### config.mk
export PLATFORM = asap7
export DESIGN_NAME = io_bus_arbiter
export DESIGN_NICKNAME = d
export VERILOG_FILES = /design/src/rtl/io_bus_pkg.sv /design/src/rtl/io_read_tracker.sv /design/src/rtl/io_bus_arbiter.sv
export SDC_FILE = /design/constraint.sdc
export NUM_CORES = 1
export LEC_CHECK = 0
export BUFFER_PORTS_ARGS = -buffer_cell BUFx2_ASAP7_75t_R
export CORE_UTILIZATION = 45
export CORNER = BC
export DETAILED_ROUTE_END_ITERATION = 10
export GPL_TIMING_DRIVEN = 0
export PLACE_DENSITY = 0.85
export SLEW_MARGIN = 0
export SYNTH_ARGS = -nofsm -noshare
export SYNTH_HDL_FRONTEND = slang
export SYNTH_SLANG_ARGS = --single-unit
### constraint.sdc
# times in ps, capacitances in fF
create_clock -name main_clk -period 195 [get_ports main_clk]
set_input_delay 29.25 -clock main_clk [delete_from_list [all_inputs] [get_ports main_clk]]
set_output_delay 29.25 -clock main_clk [all_outputs]
set_load 2 [all_outputs]
### src/rtl/io_bus_pkg.sv
// Shared IO bus constants and request bundle.
// Used by io_bus_arbiter and its read tracker.
package io_bus_pkg;
  localparam int ADDR_W     = 32;
  localparam int DATA_W     = 16;
  localparam int CTRL_W     = 2;
  localparam int CTRL_WRITE = 1;
  localparam int CTRL_BYTE  = 0;

  typedef struct packed {
    logic [ADDR_W-1:0] addr;
    logic [DATA_W-1:0] wdata;
    logic [CTRL_W-1:0] ctrl;
  } io_req_t;

  function automatic logic is_read(
    input logic [CTRL_W-1:0] c
  );
    return ~c[CTRL_WRITE];
  endfunction
endpackage

### src/rtl/io_read_tracker.sv
// Outstanding-read pipeline of {valid, requester id},
// READ_LATENCY+1 deep so reads return in issue order.
module io_read_tracker #(
  parameter int READ_LATENCY = 2
) (
  input  logic clk_i,
  input  logic rst_ni,
  input  logic push_i,
  input  logic id_i,
  output logic rvalid0_o,
  output logic rvalid1_o
);
  logic [READ_LATENCY:0] vld_q, vld_d;
  logic [READ_LATENCY:0] id_q, id_d;

  always_comb begin
    vld_d = {vld_q[READ_LATENCY-1:0], push_i};
    id_d  = {id_q[READ_LATENCY-1:0], id_i};
  end

  always_ff @(posedge clk_i) begin
    if (!rst_ni) begin
      vld_q <= '0;
      id_q  <= '0;
    end else begin
      vld_q <= vld_d;
      id_q  <= id_d;
    end
  end

  assign rvalid0_o = vld_q[READ_LATENCY] & ~id_q[READ_LATENCY];
  assign rvalid1_o = vld_q[READ_LATENCY] &  id_q[READ_LATENCY];
endmodule

### src/rtl/io_bus_arbiter.sv
// Two-requester round-robin IO bus arbiter with registered bus drive.
// Optional bus locking is enabled by defining IO_ARB_LOCK_EN.
module io_bus_arbiter
  import io_bus_pkg::*;
#(
  parameter int READ_LATENCY = 2,
  parameter int LOCK_MAX     = 16
) (
  input  logic        main_clk,
  input  logic        main_rst_n,
  input  logic        req0,
  input  logic        req1,
  input  logic [31:0] addr0,
  input  logic [31:0] addr1,
  input  logic [15:0] wdata0,
  input  logic [15:0] wdata1,
  input  logic [1:0]  ctrl0,
  input  logic [1:0]  ctrl1,
  input  logic        lock0,
  input  logic        lock1,
  output logic        gnt0,
  output logic        gnt1,
  output logic        rvalid0,
  output logic        rvalid1,
  output logic [15:0] rdata,
  output logic [31:0] address_io,
  output logic [15:0] data_in_io,
  output logic [1:0]  control_io,
  input  logic [15:0] data_out_io,
  output logic        lock_abort
);
  io_req_t r0, r1, bus_q, bus_d;
  logic    ptr_q, ptr_d;
  logic    sel, any, push;

  assign r0 = {addr0, wdata0, ctrl0};
  assign r1 = {addr1, wdata1, ctrl1};

`ifdef IO_ARB_LOCK_EN
  localparam int CW = $clog2(LOCK_MAX + 1);
  logic          lk_q, lk_d, own_q, own_d;
  logic          abort_q, abort_d, expire, lk_sel;
  logic [CW-1:0] cnt_q, cnt_d;

  assign expire = lk_q & (cnt_q >= CW'(LOCK_MAX - 1));
  assign lk_sel = sel ? lock1 : lock0;
`else
  localparam int unused_lock_max = LOCK_MAX;
  logic unused_lock;
  assign unused_lock = lock0 ^ lock1;
`endif

  always_comb begin
    sel = ptr_q ? req1 : ~req0;
`ifdef IO_ARB_LOCK_EN
    if (lk_q) sel = own_q;
`endif
    any   = main_rst_n & (sel ? req1 : req0);
    bus_d = any ? (sel ? r1 : r0) : '0;
    ptr_d = any ? ~sel : ptr_q;
    push  = any & is_read(sel ? ctrl1 : ctrl0);
`ifdef IO_ARB_LOCK_EN
    lk_d    = lk_q;
    own_d   = own_q;
    cnt_d   = cnt_q;
    abort_d = abort_q;
    if (lk_q) begin
      cnt_d = cnt_q + CW'(1);
      if (any && !lk_sel) lk_d = 1'b0;
      // timeout wins over an owner re-lock in the same cycle
      if (expire) begin
        lk_d    = 1'b0;
        abort_d = 1'b1;
        ptr_d   = ~own_q;
      end
    end else if (any && lk_sel) begin
      lk_d  = 1'b1;
      own_d = sel;
      cnt_d = CW'(1);
    end
`endif
  end

  assign gnt0 = any & ~sel;
  assign gnt1 = any &  sel;

  always_ff @(posedge main_clk) begin
    if (!main_rst_n) begin
      ptr_q <= 1'b0;
      bus_q <= '0;
    end else begin
      ptr_q <= ptr_d;
      bus_q <= bus_d;
    end
  end

`ifdef IO_ARB_LOCK_EN
  always_ff @(posedge main_clk) begin
    if (!main_rst_n) begin
      lk_q    <= 1'b0;
      own_q   <= 1'b0;
      cnt_q   <= '0;
      abort_q <= 1'b0;
    end else begin
      lk_q    <= lk_d;
      own_q   <= own_d;
      cnt_q   <= cnt_d;
      abort_q <= abort_d;
    end
  end
  assign lock_abort = abort_q;
`else
  assign lock_abort = 1'b0;
`endif

  assign address_io = bus_q.addr;
  assign data_in_io = bus_q.wdata;
  assign control_io = bus_q.ctrl;

  io_read_tracker #(
    .READ_LATENCY(READ_LATENCY)
  ) u_trk (
    .clk_i    (main_clk),
    .rst_ni   (main_rst_n),
    .push_i   (push),
    .id_i     (sel),
    .rvalid0_o(rvalid0),
    .rvalid1_o(rvalid1)
  );

  assign rdata = (rvalid0 | rvalid1) ? data_out_io : '0;
endmodule
==> key figures, run 1 <==
Critical path
  – Reg2Reg Depth: 5
  – Critical path class: register to output port
  – Crit start category: register
  – CP Cell Sequence: OA21x2, BUFx6f, AND2x2, BUFx2
  – CP peak stage delay: 42 ps
  – Cell family with most CP delay: flip-flops
  – Crit end category: output port
  – Crit Path Max Fanout: 10
  – Max stage delay cell, worst path: DFFHQNx1
  – WP depth: 4
  – Worst Path Arrival: 157 ps
  – Worst EP required: 166 ps
  – Worst path bufs/invs: 2

Yosys
  – Synth top area share: 48.41%
  – Yosys cell types: 15
  – Top cells by area, synth: DFFHQNx1, AND2x2, AO32x1, INVx1, AO32x2
  – Yosys reg bits: 57
  – Syn. warnings: 1
  – Average size of a mapped cell: 0.1276 sq um
  – Seq/Total Area, Yosys: 48.41%
  – Netlist Area Pre-Place: 34.34 sq um
  – Syn Nets: 391
  – Cells after Synth: 269
  – Yosys top cell by area: DFFHQNx1

Global routing
  – Overflow after GRT: 0
  – Vias in the first global route: 3440
  – Total track usage: 10.47%
  – First-pass GRT wire length: 1.508 mm
  – Largest net degree at the start of global routing: 18

Pwr
  – Gate power share: 22.4%
  – Clock Power Share: 32.4%
  – P per Cell Area: 19240 nW/um^2
  – Cell Int Power: 798.8 uW
  – Max VDD drop: 5.522 mV
  – Pleak: 33.74 nW
  – Sequential share of power: 45.2%
  – Sw frac: 25.03%
  – Sw Pwr: 266.7 uW

Layout
  – Final cell count without fillers: 588
  – Antenna cells: 0
  – Commonest cells after routing, fill and taps aside: BUFx2, AND2x2, DFFHQNx1, INVx1, AO32x1
  – Fin area: 55.39 sq um
  – Commonest non-fill, non-tap cell in the layout: BUFx2
  – Fin nets: 641
  – Share of layout cells above drive strength 1: 68.89%
  – Area grow syn2layout: 61.32%

STA
  – Final Skew: 2.707 ps
  – Max Fclk: 5.369 GHz
  – Period utilization: 95.51%
  – RSZ-0062 raised after global routing: false
  – Slew HR: 87.98%
  – Final hold viol count: 0
  – Final WS setup: 8.746 ps
  – # setup viols final: 0
  – Slew Viols, Final: 0
  – Final TNS setup: 0 ps
  – Worst slew pin tran: 38.45 ps
  – Period minus WS final: 186.3 ps

Worst hold path
  – Hold depth: 3
  – Hold crit path type: input pin to register

Clock tree
  – Clock root cell: BUFx2
  – Num CTS Buffers: 9
  – Latest clock arrival within the worst-skew pair: 43 ps
  – Bufs on Longest Clock Path: 2
  – CTS H-tree lvls: 3
  – CTS clk-pin slew, worst paths: 22 ps
  – CTS tree: built
  – CTS Sinks: 57

Detailed routing
  – Drt pass-1 iters: 4
  – Vias/cell: 5.735
  – Post-Route WL: 1.009 mm
  – Per-cell routed wire length: 1.716 microns
  – # DRC: 0
  – Initial DRC Count: 74
  – Via count: 3372
  – Final ANT Viol Nets: 0

Floorplan
  – Initial Utilization: 45.71%
  – I/O pin cnt: 193
  – Die Ht: 10.74 microns
  – Die area: 115.2 sq um
  – Die Wd: 10.74 microns
  – Core Area: 75.12 sq um
  – Num rows: 32

Placement
  – Placement Setup Slack: 38.34 ps
  – Placer Congestion: 0.5402
  – Placed cells: 521
  – Post-DP HPWL: 757.8 microns
  – Placed Instance Area: 49.91 sq um
  – I/O Buffers: 188

Job
  – Maxcap violations: 0

Run status
  – Status: finished, final reports clean
[cell families (layout without fill, tap and decap cells)]
logic type | Yosys count | count (layout) | synth area share, %
buffers and inverters | 78 | 333 | 12.44
AOI/OAI and AO/OA | 53 | 53 | 18.26
DFF | 57 | 57 | 48.41
and+or+nand+nor | 80 | 80 | 20.76
other | 1 | 1 | 0.1274
[path summary, 6_finish.rpt]
| kind | startpoint | to | slack (ps) |
|---|---|---|---|
| max | ptr_q$_SDFFE_PN0P_ | gnt0 | 9 |
| min | ctrl1[1] | u_trk.vld_q[0]$_SDFF_PN0_ | 5 |
| max reg2reg | ptr_q$_SDFFE_PN0P_ | data_in_io[0]$_SDFF_PN0_ | 54 |
| min reg2reg | u_trk.id_q[0]$_SDFF_PN0_ | u_trk.id_q[1]$_SDFF_PN0_ | 31 |
[routing by layer]
| metal | up-vias | routed length [microns] | global-route usage [%] |
|---|---|---|---|
| M1 | 1387 | - | - |
| M2 | 1587 | 301 | 19.74 |
| M3 | 294 | 441 | 19.40 |
| M4 | 104 | 164 | 6.707 |
| M5 | 0 | 101 | 6.224 |
| M6 | 0 | 0 | 0 |
| M7 | - | 0 | 0 |
[synth_stat cells]
cell type / count
AND3x1: 1
BUFx3: 11
INVx1: 53
BUFx2: 12
TIELOx1: 1
INVx2: 2
AND2x4: 1
AND2x2: 69
NAND2x1: 1
NOR2x1: 7
DFFHQNx1: 57
AO32x1: 43
AO32x2: 8
OA21x2: 2
NOR3x1: 1
[layout make-up]
| class | instances | area, sq um |
|---|---|---|
| tie | 1 | 0.04374 |
| multi-input combinational | 133 | 13.40 |
| buffer | 22 | 1.823 |
| timing repair buffer | 240 | 17.53 |
| tap | 64 | 1.866 |
| clock buffer | 16 | 1.662 |
| fill | 419 | 19.73 |
| inverter | 55 | 2.449 |
| sequential | 57 | 16.62 |
[worst register-to-register path, stage delays in order, from the launching register on]
cell and delay, ps:
DFFHQNx1 41, BUFx3 17, NAND2x1 12, AND2x4 20
BUFx3 19, AO32x2 24
[state kept, by name (all words and copies together), names as in the netlist]
| register | cells |
|---|---|
| u_trk.vld_q | 3 |
| ptr_q | 1 |
| u_trk.id_q | 3 |
| control_io | 2 |
| address_io | 32 |
| data_in_io | 16 |
[timing repair]
| action | CTS | global route |
|---|---|---|
| hold buffers | 42 | 8 |
| pin swaps | 1 | 1 |
| gates resized for setup | 0 | 3 |
| endpoints found under the hold margin | 42 | 8 |
| endpoints found under the setup margin | 11 | 18 |
| setup buffers | 1 | 1 |
[power groups by stage]
stage	sequential, mW	combinational [mW]	clock [mW]
2_1_floorplan	0.498	0.116	0
3_3_place_gp	0.498	0.211	0
3_5_place_dp	0.498	0.213	0
4_1_cts	0.482	0.233	0.348
5_1_grt	0.483	0.249	0.363
6_report	0.482	0.239	0.345
[per-stage QoR]
step	utilization [%]	power, mW	hold WS [ps]
6_report	73.74	1.065	5.257
5_1_grt	73.74	1.095	2.928
4_1_cts	72.75	1.063	0.07988
3_5_place_dp	66.44	0.7116	33.01
3_3_place_gp	66.44	0.7093	32.97
2_1_floorplan	-	0.6134	32.68
No activity file was read; power rests on OpenSTA's default activity.
==> run 2, diff against run 1 <==
--- a/config.mk
+++ b/config.mk
@@ -6,11 +6,11 @@
 export NUM_CORES = 1
 export LEC_CHECK = 0
 export BUFFER_PORTS_ARGS = -buffer_cell BUFx2_ASAP7_75t_R
-export CORE_UTILIZATION = 45
+export CORE_UTILIZATION = 39
 export CORNER = BC
 export DETAILED_ROUTE_END_ITERATION = 10
 export GPL_TIMING_DRIVEN = 0
-export PLACE_DENSITY = 0.85
+export PLACE_DENSITY = 0.79
 export SLEW_MARGIN = 0
 export SYNTH_ARGS = -nofsm -noshare
 export SYNTH_HDL_FRONTEND = slang
==> constraint.sdc (replaced) <==
# times in ps, capacitances in fF
create_clock -name main_clk -period 160 [get_ports main_clk]
set_input_delay 24 -clock main_clk [delete_from_list [all_inputs] [get_ports main_clk]]
set_output_delay 24 -clock main_clk [all_outputs]
set_load 2 [all_outputs]
==> run 2 against run 1 <==
- the flow now finishes with violations (negative setup slack)
- hold slack lost 1.8 ps
- highest routed layer unchanged
- non-clock buffer count rose by 6
- clock power down 11%
- clock-buffer cell count fell by 3
- setup slack lost 18 ps
- design area up 0.55%
- sequential share of layout area shrank 0.16 points
- power grew 12%
- clock skew down 0.18 ps
- routed wire length is 2.8% higher
- critical path depth stayed put
- combinational power grew 24%
==> key figures, run 2 (synthesized netlist as in run 1, its figures left out) <==
Run status
  – Status: finished, violations left
  – Failing checks: negative setup slack

Floorplan
  – Die area: 129.6 sq um
  – Num rows: 34
  – Die Ht: 11.38 microns
  – Core Area: 85.76 sq um
  – Die Wd: 11.38 microns
  – Initial Utilization: 40.04%
  – I/O pin cnt: 193

Critical path
  – Worst path bufs/invs: 3
  – CP peak stage delay: 44 ps
  – Critical path class: register to output port
  – Reg-to-reg startpoint: ptr_q$_SDFFE_PN0P_
  – CP Capture Point: rdata[3]
  – RR Endpoint: data_in_io[9]$_SDFF_PN0_
  – Crit. Startpoint: u_trk.vld_q[2]$_SDFF_PN0_
  – Reg2Reg Depth: 5
  – Crit Path Max Fanout: 6
  – Crit end category: output port
  – WP depth: 4
  – R2R Setup Slk: 9 ps
  – Worst EP required: 136 ps
  – Max stage delay cell, worst path: DFFHQNx1
  – CP Cell Sequence: INVx2, BUFx4f, AND2x2, BUFx2
  – Cell family with most CP delay: flip-flops
  – Worst Path Arrival: 145 ps
  – Crit start category: register

Detailed routing
  – Initial DRC Count: 33
  – Vias/cell: 5.766
  – Via count: 3431
  – Post-Route WL: 1.037 mm
  – WL M2: 324 microns
  – # DRC: 0
  – Routed wl M3: 458 microns
  – DR WL M4: 153 microns
  – Drt pass-1 iters: 4
  – Final ANT Viol Nets: 0
  – Per-cell routed wire length: 1.743 microns

Global routing
  – First-pass GRT wire length: 1.592 mm
  – Total track usage: 9.912%
  – Overflow after GRT: 0
  – Largest net degree at the start of global routing: 11
  – Vias in the first global route: 3584

STA
  – RSZ-0062 raised after global routing: true
  – Final hold viol count: 0
  – # setup viols final: 17
  – Slew Viols, Final: 0
  – Max Fclk: 5.915 GHz
  – Slew HR: 91.50%
  – Final Skew: 2.526 ps
  – Period utilization: 105.7%
  – Period minus WS final: 169.1 ps
  – Final WS setup: -9.072 ps
  – Worst slew pin tran: 27.20 ps

Pwr
  – Total power: 1.192 mW
  – Pleak: 34.24 nW
  – P per Cell Area: 21400 nW/um^2
  – Max VDD drop: 5.020 mV

Placement
  – I/O Buffers: 188
  – Post-DP HPWL: 774.9 microns
  – Placer Congestion: 0.5531

Layout
  – Storage element area: 16.62 sq um
  – Max reg flops: 32
  – Antenna cells: 0
  – Share of layout cells above drive strength 1: 69.26%
  – Commonest cells after routing, fill and taps aside: BUFx2, AND2x2, DFFHQNx1, INVx1, AO32x1
  – Final Util: 64.94%
  – Area grow syn2layout: 62.21%
  – Footprint of the multi-input gates: 13.46 sq um
  – Commonest non-fill, non-tap cell in the layout: BUFx2
  – Fin nets: 647
  – Filler cells: 468

Job
  – Maxcap violations: 0

Worst hold path
  – Hold crit path type: input pin to register
  – Hold depth: 3

Clock tree
  – CTS clk-pin slew, worst paths: 21 ps
  – CTS H-tree lvls: 3
  – Clock root cell: BUFx2
  – CTS Sinks: 57
  – Latest clock arrival within the worst-skew pair: 43 ps
  – Bufs on Longest Clock Path: 2
  – CTS tree: built
  – Num CTS Buffers: 9
## run 2: changes by cell type in the layout (fill, tap and decap cells not counted), sizes merged
cell and delta:
BUF +3
## run 2: area by class of cell
type                            count  area share, %
Tie cell                            1        0.07853
Clock buffer                       13          1.937
Multi-Input combinational cell    133          24.16
Tap cell                           68          3.560
Inverter                           55          4.398
Buffer                             22          3.272
Timing Repair Buffer              246          32.75
Sequential cell                    57          29.84
## run 2: worst min path at each step
| stage | startpoint | endpoint |
|---|---|---|
| floorplan | addr0[30] | address_io[30]$_SDFF_PN0_ |
| global placement | u_trk.vld_q[0]$_SDFF_PN0_ | u_trk.vld_q[1]$_SDFF_PN0_ |
| detailed placement | u_trk.vld_q[1]$_SDFF_PN0_ | u_trk.vld_q[2]$_SDFF_PN0_ |
| CTS | addr1[31] | address_io[31]$_SDFF_PN0_ |
| global route | wdata1[4] | data_in_io[4]$_SDFF_PN0_ |
| finish | addr1[3] | address_io[3]$_SDFF_PN0_ |
## run 2: worst register-to-register path, stage delays in order, from the launching register on
cell,delay [ps]
DFFHQNx1,41
OA21x2,21
BUFx3,18
BUFx3,20
BUFx3,20
AO32x2,23
## run 2: layer usage
metal	part of all wire [%]	global-route usage, %
M7	0	0
M5	9.6	6.225
M3	44	19.03
M6	0	0
M2	31	18.15
M4	15	5.589
## run 2: where the power goes
group | internal (mW) | switching (mW)
logic | 0.175 | 0.121
clock network | 0.127 | 0.181
registers | 0.577 | 0.0109
## run 2: per-stage QoR
step / setup slack (ps) / area [sq um] / hold WS (ps) / std cells / TNS [ps]
global route: -17.78 / 55.70 / 0.05516 / 595 / -288.4
detailed placement: 12.98 / 50.02 / 33.10 / 525 / 0
finish: -9.072 / 55.70 / 3.479 / 595 / -139.3
floorplan: 33.84 / 34.34 / 29.20 / 269 / 0
CTS: -9.597 / 55.58 / 1.779 / 594 / -133.7
global placement: 13.82 / 50.02 / 32.93 / 525 / 0
## run 2: repair_timing
| item | CTS | global route |
|---|---|---|
| endpoints found under the setup margin | 19 | 19 |
| hold buffers | 51 | 1 |
| pin swaps | 2 | 1 |
| resized for setup | 17 | 2 |
| setup buffers | 6 | 0 |
| endpoints found under the hold margin | 51 | 1 |
==> run 3, diff against run 2 <==
--- a/config.mk
+++ b/config.mk
@@ -6,11 +6,11 @@
 export NUM_CORES = 1
 export LEC_CHECK = 0
 export BUFFER_PORTS_ARGS = -buffer_cell BUFx2_ASAP7_75t_R
-export CORE_UTILIZATION = 39
+export CORE_UTILIZATION = 43
 export CORNER = BC
 export DETAILED_ROUTE_END_ITERATION = 10
 export GPL_TIMING_DRIVEN = 0
-export PLACE_DENSITY = 0.79
+export PLACE_DENSITY = 0.82
 export SLEW_MARGIN = 0
 export SYNTH_ARGS = -nofsm -noshare
 export SYNTH_HDL_FRONTEND = slang
==> constraint.sdc (replaced) <==
# times in ps, capacitances in fF
create_clock -name main_clk -period 170 [get_ports main_clk]
set_input_delay 25.5 -clock main_clk [delete_from_list [all_inputs] [get_ports main_clk]]
set_output_delay 25.5 -clock main_clk [all_outputs]
set_load 2 [all_outputs]
==> run 3 against run 2 <==
- design area increased by 3.8%
- critical path depth unchanged
- hold slack improved by 0.96 ps
- utilization increased by 11 points
- clock skew increased by 0.31 ps
- first-iteration DRC count increased by 110%
- final cell count unchanged
- flip-flop and latch count unchanged
- setup slack improved by 9.2 ps
- die area decreased by 7.7%
- clock-buffer cell count increased by 2
- largest power group unchanged
- the flow now finishes without violations
- global-route usage increased by 0.80 points
==> key figures, run 3 (synthesized netlist as in run 1, its figures left out) <==
Floorplan
  – Num rows: 32
  – Die Ht: 10.94 microns
  – Die area: 119.6 sq um
  – Initial Utilization: 44.87%
  – Die Wd: 10.94 microns
  – Core Area: 76.52 sq um
  – I/O pin cnt: 193

Critical path
  – Crit. Startpoint: u_trk.vld_q[2]$_SDFF_PN0_
  – Crit start category: register
  – Reg2Reg Depth: 5
  – R2R Setup Slk: 19 ps
  – Critical path class: register to output port
  – Reg-to-reg startpoint: ptr_q$_SDFFE_PN0P_
  – Worst EP required: 145 ps
  – Crit end category: output port
  – Crit Path Max Fanout: 3
  – RR Endpoint: address_io[0]$_SDFF_PN0_
  – Worst Path Arrival: 144 ps

Layout
  – Final Util: 75.53%
  – Area grow syn2layout: 68.32%
  – Max reg flops: 32
  – Storage element area: 16.62 sq um
  – Fin area: 57.80 sq um
  – Footprint of the multi-input gates: 14.27 sq um
  – Share of layout cells above drive strength 1: 69.49%
  – Commonest non-fill, non-tap cell in the layout: BUFx2
  – Filler cells: 379
  – Commonest cells after routing, fill and taps aside: BUFx2, DFFHQNx1, AND2x2, INVx1, AO32x1
  – Antenna cells: 0
  – Fin nets: 648

Global routing
  – Vias in the first global route: 3594
  – Total track usage: 10.71%
  – First-pass GRT wire length: 1.641 mm
  – Overflow after GRT: 0
  – Largest net degree at the start of global routing: 11

Pwr
  – Sequential share of power: 46.4%
  – Sw Pwr: 311.6 uW
  – Cell Int Power: 879.7 uW
  – Total power: 1.191 mW
  – Max VDD drop: 4.218 mV
  – P per Cell Area: 20610 nW/um^2
  – Clock Power Share: 29.7%
  – Gate power share: 23.9%
  – Sw frac: 26.15%
  – Pleak: 37.57 nW

Worst hold path
  – Min-delay src: addr1[22]
  – Hold depth: 3
  – Hold crit path type: input pin to register
  – Hold Crit Endpoint: address_io[22]$_SDFF_PN0_

Clock tree
  – Num CTS Buffers: 9
  – Bufs on Longest Clock Path: 2
  – CTS tree: built
  – CTS clk-pin slew, worst paths: 23 ps
  – CTS H-tree lvls: 3
  – Latest clock arrival within the worst-skew pair: 43 ps
  – Clock root cell: BUFx2
  – CTS Sinks: 57

STA
  – Final hold viol count: 0
  – Period utilization: 99.93%
  – Slew HR: 91.19%
  – Final Skew: 2.838 ps
  – Period minus WS final: 169.9 ps
  – Worst slew pin tran: 28.20 ps
  – Worst hold slack: 4.440 ps
  – Slew Viols, Final: 0
  – Final TNS setup: 0 ps
  – Max Fclk: 5.886 GHz
  – RSZ-0062 raised after global routing: true
  – # setup viols final: 0

Detailed routing
  – # DRC: 0
  – Initial DRC Count: 69
  – Vias/cell: 5.919
  – Final ANT Viol Nets: 0
  – Drt pass-1 iters: 3
  – Per-cell routed wire length: 1.820 microns
  – Routed wl M3: 480 microns
  – WL M2: 353 microns
  – Top layer used by detailed routing: M5
  – Via count: 3522
  – DR WL M4: 136 microns
  – Post-Route WL: 1.083 mm

Placement
  – I/O Buffers: 188
  – Placer Congestion: 0.5563
  – Placed Instance Area: 49.91 sq um
  – Post-DP HPWL: 772.5 microns

Job
  – Maxcap violations: 0

Run status
  – Status: finished, final reports clean
-- run 3: stage by stage --
stage / setup slack [ps] / instances
3_3_place_gp: 21.53 / 521
3_5_place_dp: 21.27 / 521
4_1_cts: -0.8012 / 595
2_1_floorplan: 42.50 / 269
5_1_grt: -8.105 / 595
6_report: 0.1182 / 595
-- run 3: power groups by stage --
stage	Clock, mW	Sequential, mW	Combinational (mW)
2_1_floorplan	0	0.571	0.133
3_3_place_gp	0	0.571	0.243
3_5_place_dp	0	0.572	0.245
4_1_cts	0.357	0.553	0.278
5_1_grt	0.372	0.554	0.297
6_report	0.353	0.553	0.285
-- run 3: worst max-delay path, cell delays in order, from the launching register on --
cell	delay, ps
DFFHQNx1	44
INVx2	11
BUFx3	17
AND2x2	15
BUFx3	14
-- run 3: metal layers --
layer | vias to the layer above | GRT usage (%)
M6 | 0 | 0
M2 | 1703 | 20.58
M5 | 0 | 7.626
M1 | 1401 | -
M3 | 311 | 20.08
M4 | 107 | 4.686
M7 | - | 0
-- run 3: worst max-delay path by stage --
stage                to  slack (ps)  cells after the start
3_3_place_gp       gnt0          22                      6
5_1_grt        rdata[0]          -8                      4
2_1_floorplan      gnt0          42                      3
3_5_place_dp       gnt0          21                      6
4_1_cts            gnt1        -0.8                      4
6_report       rdata[0]         0.1                      4
-- run 3: timing repair --
action,in CTS,in global routing
gates cloned,2,0
hold buffers,51,0
gates resized for setup,14,55
setup buffers,6,0
setup endpoints to repair,11,19
pin swaps,2,13
endpoints found under the hold margin,51,0
-- run 3: final cells by class --
| type | instances | share of cell area (%) |
|---|---|---|
| Timing Repair inverter | 1 | 0.1261 |
| Tie cell | 1 | 0.07568 |
| Timing Repair Buffer | 246 | 33.20 |
| Multi-Input combinational cell | 133 | 24.70 |
| Clock buffer | 15 | 2.397 |
| Clock inverter | 1 | 0.1261 |
| Tap cell | 64 | 3.229 |
| Buffer | 22 | 3.153 |
| Inverter | 55 | 4.238 |
| Sequential cell | 57 | 28.76 |
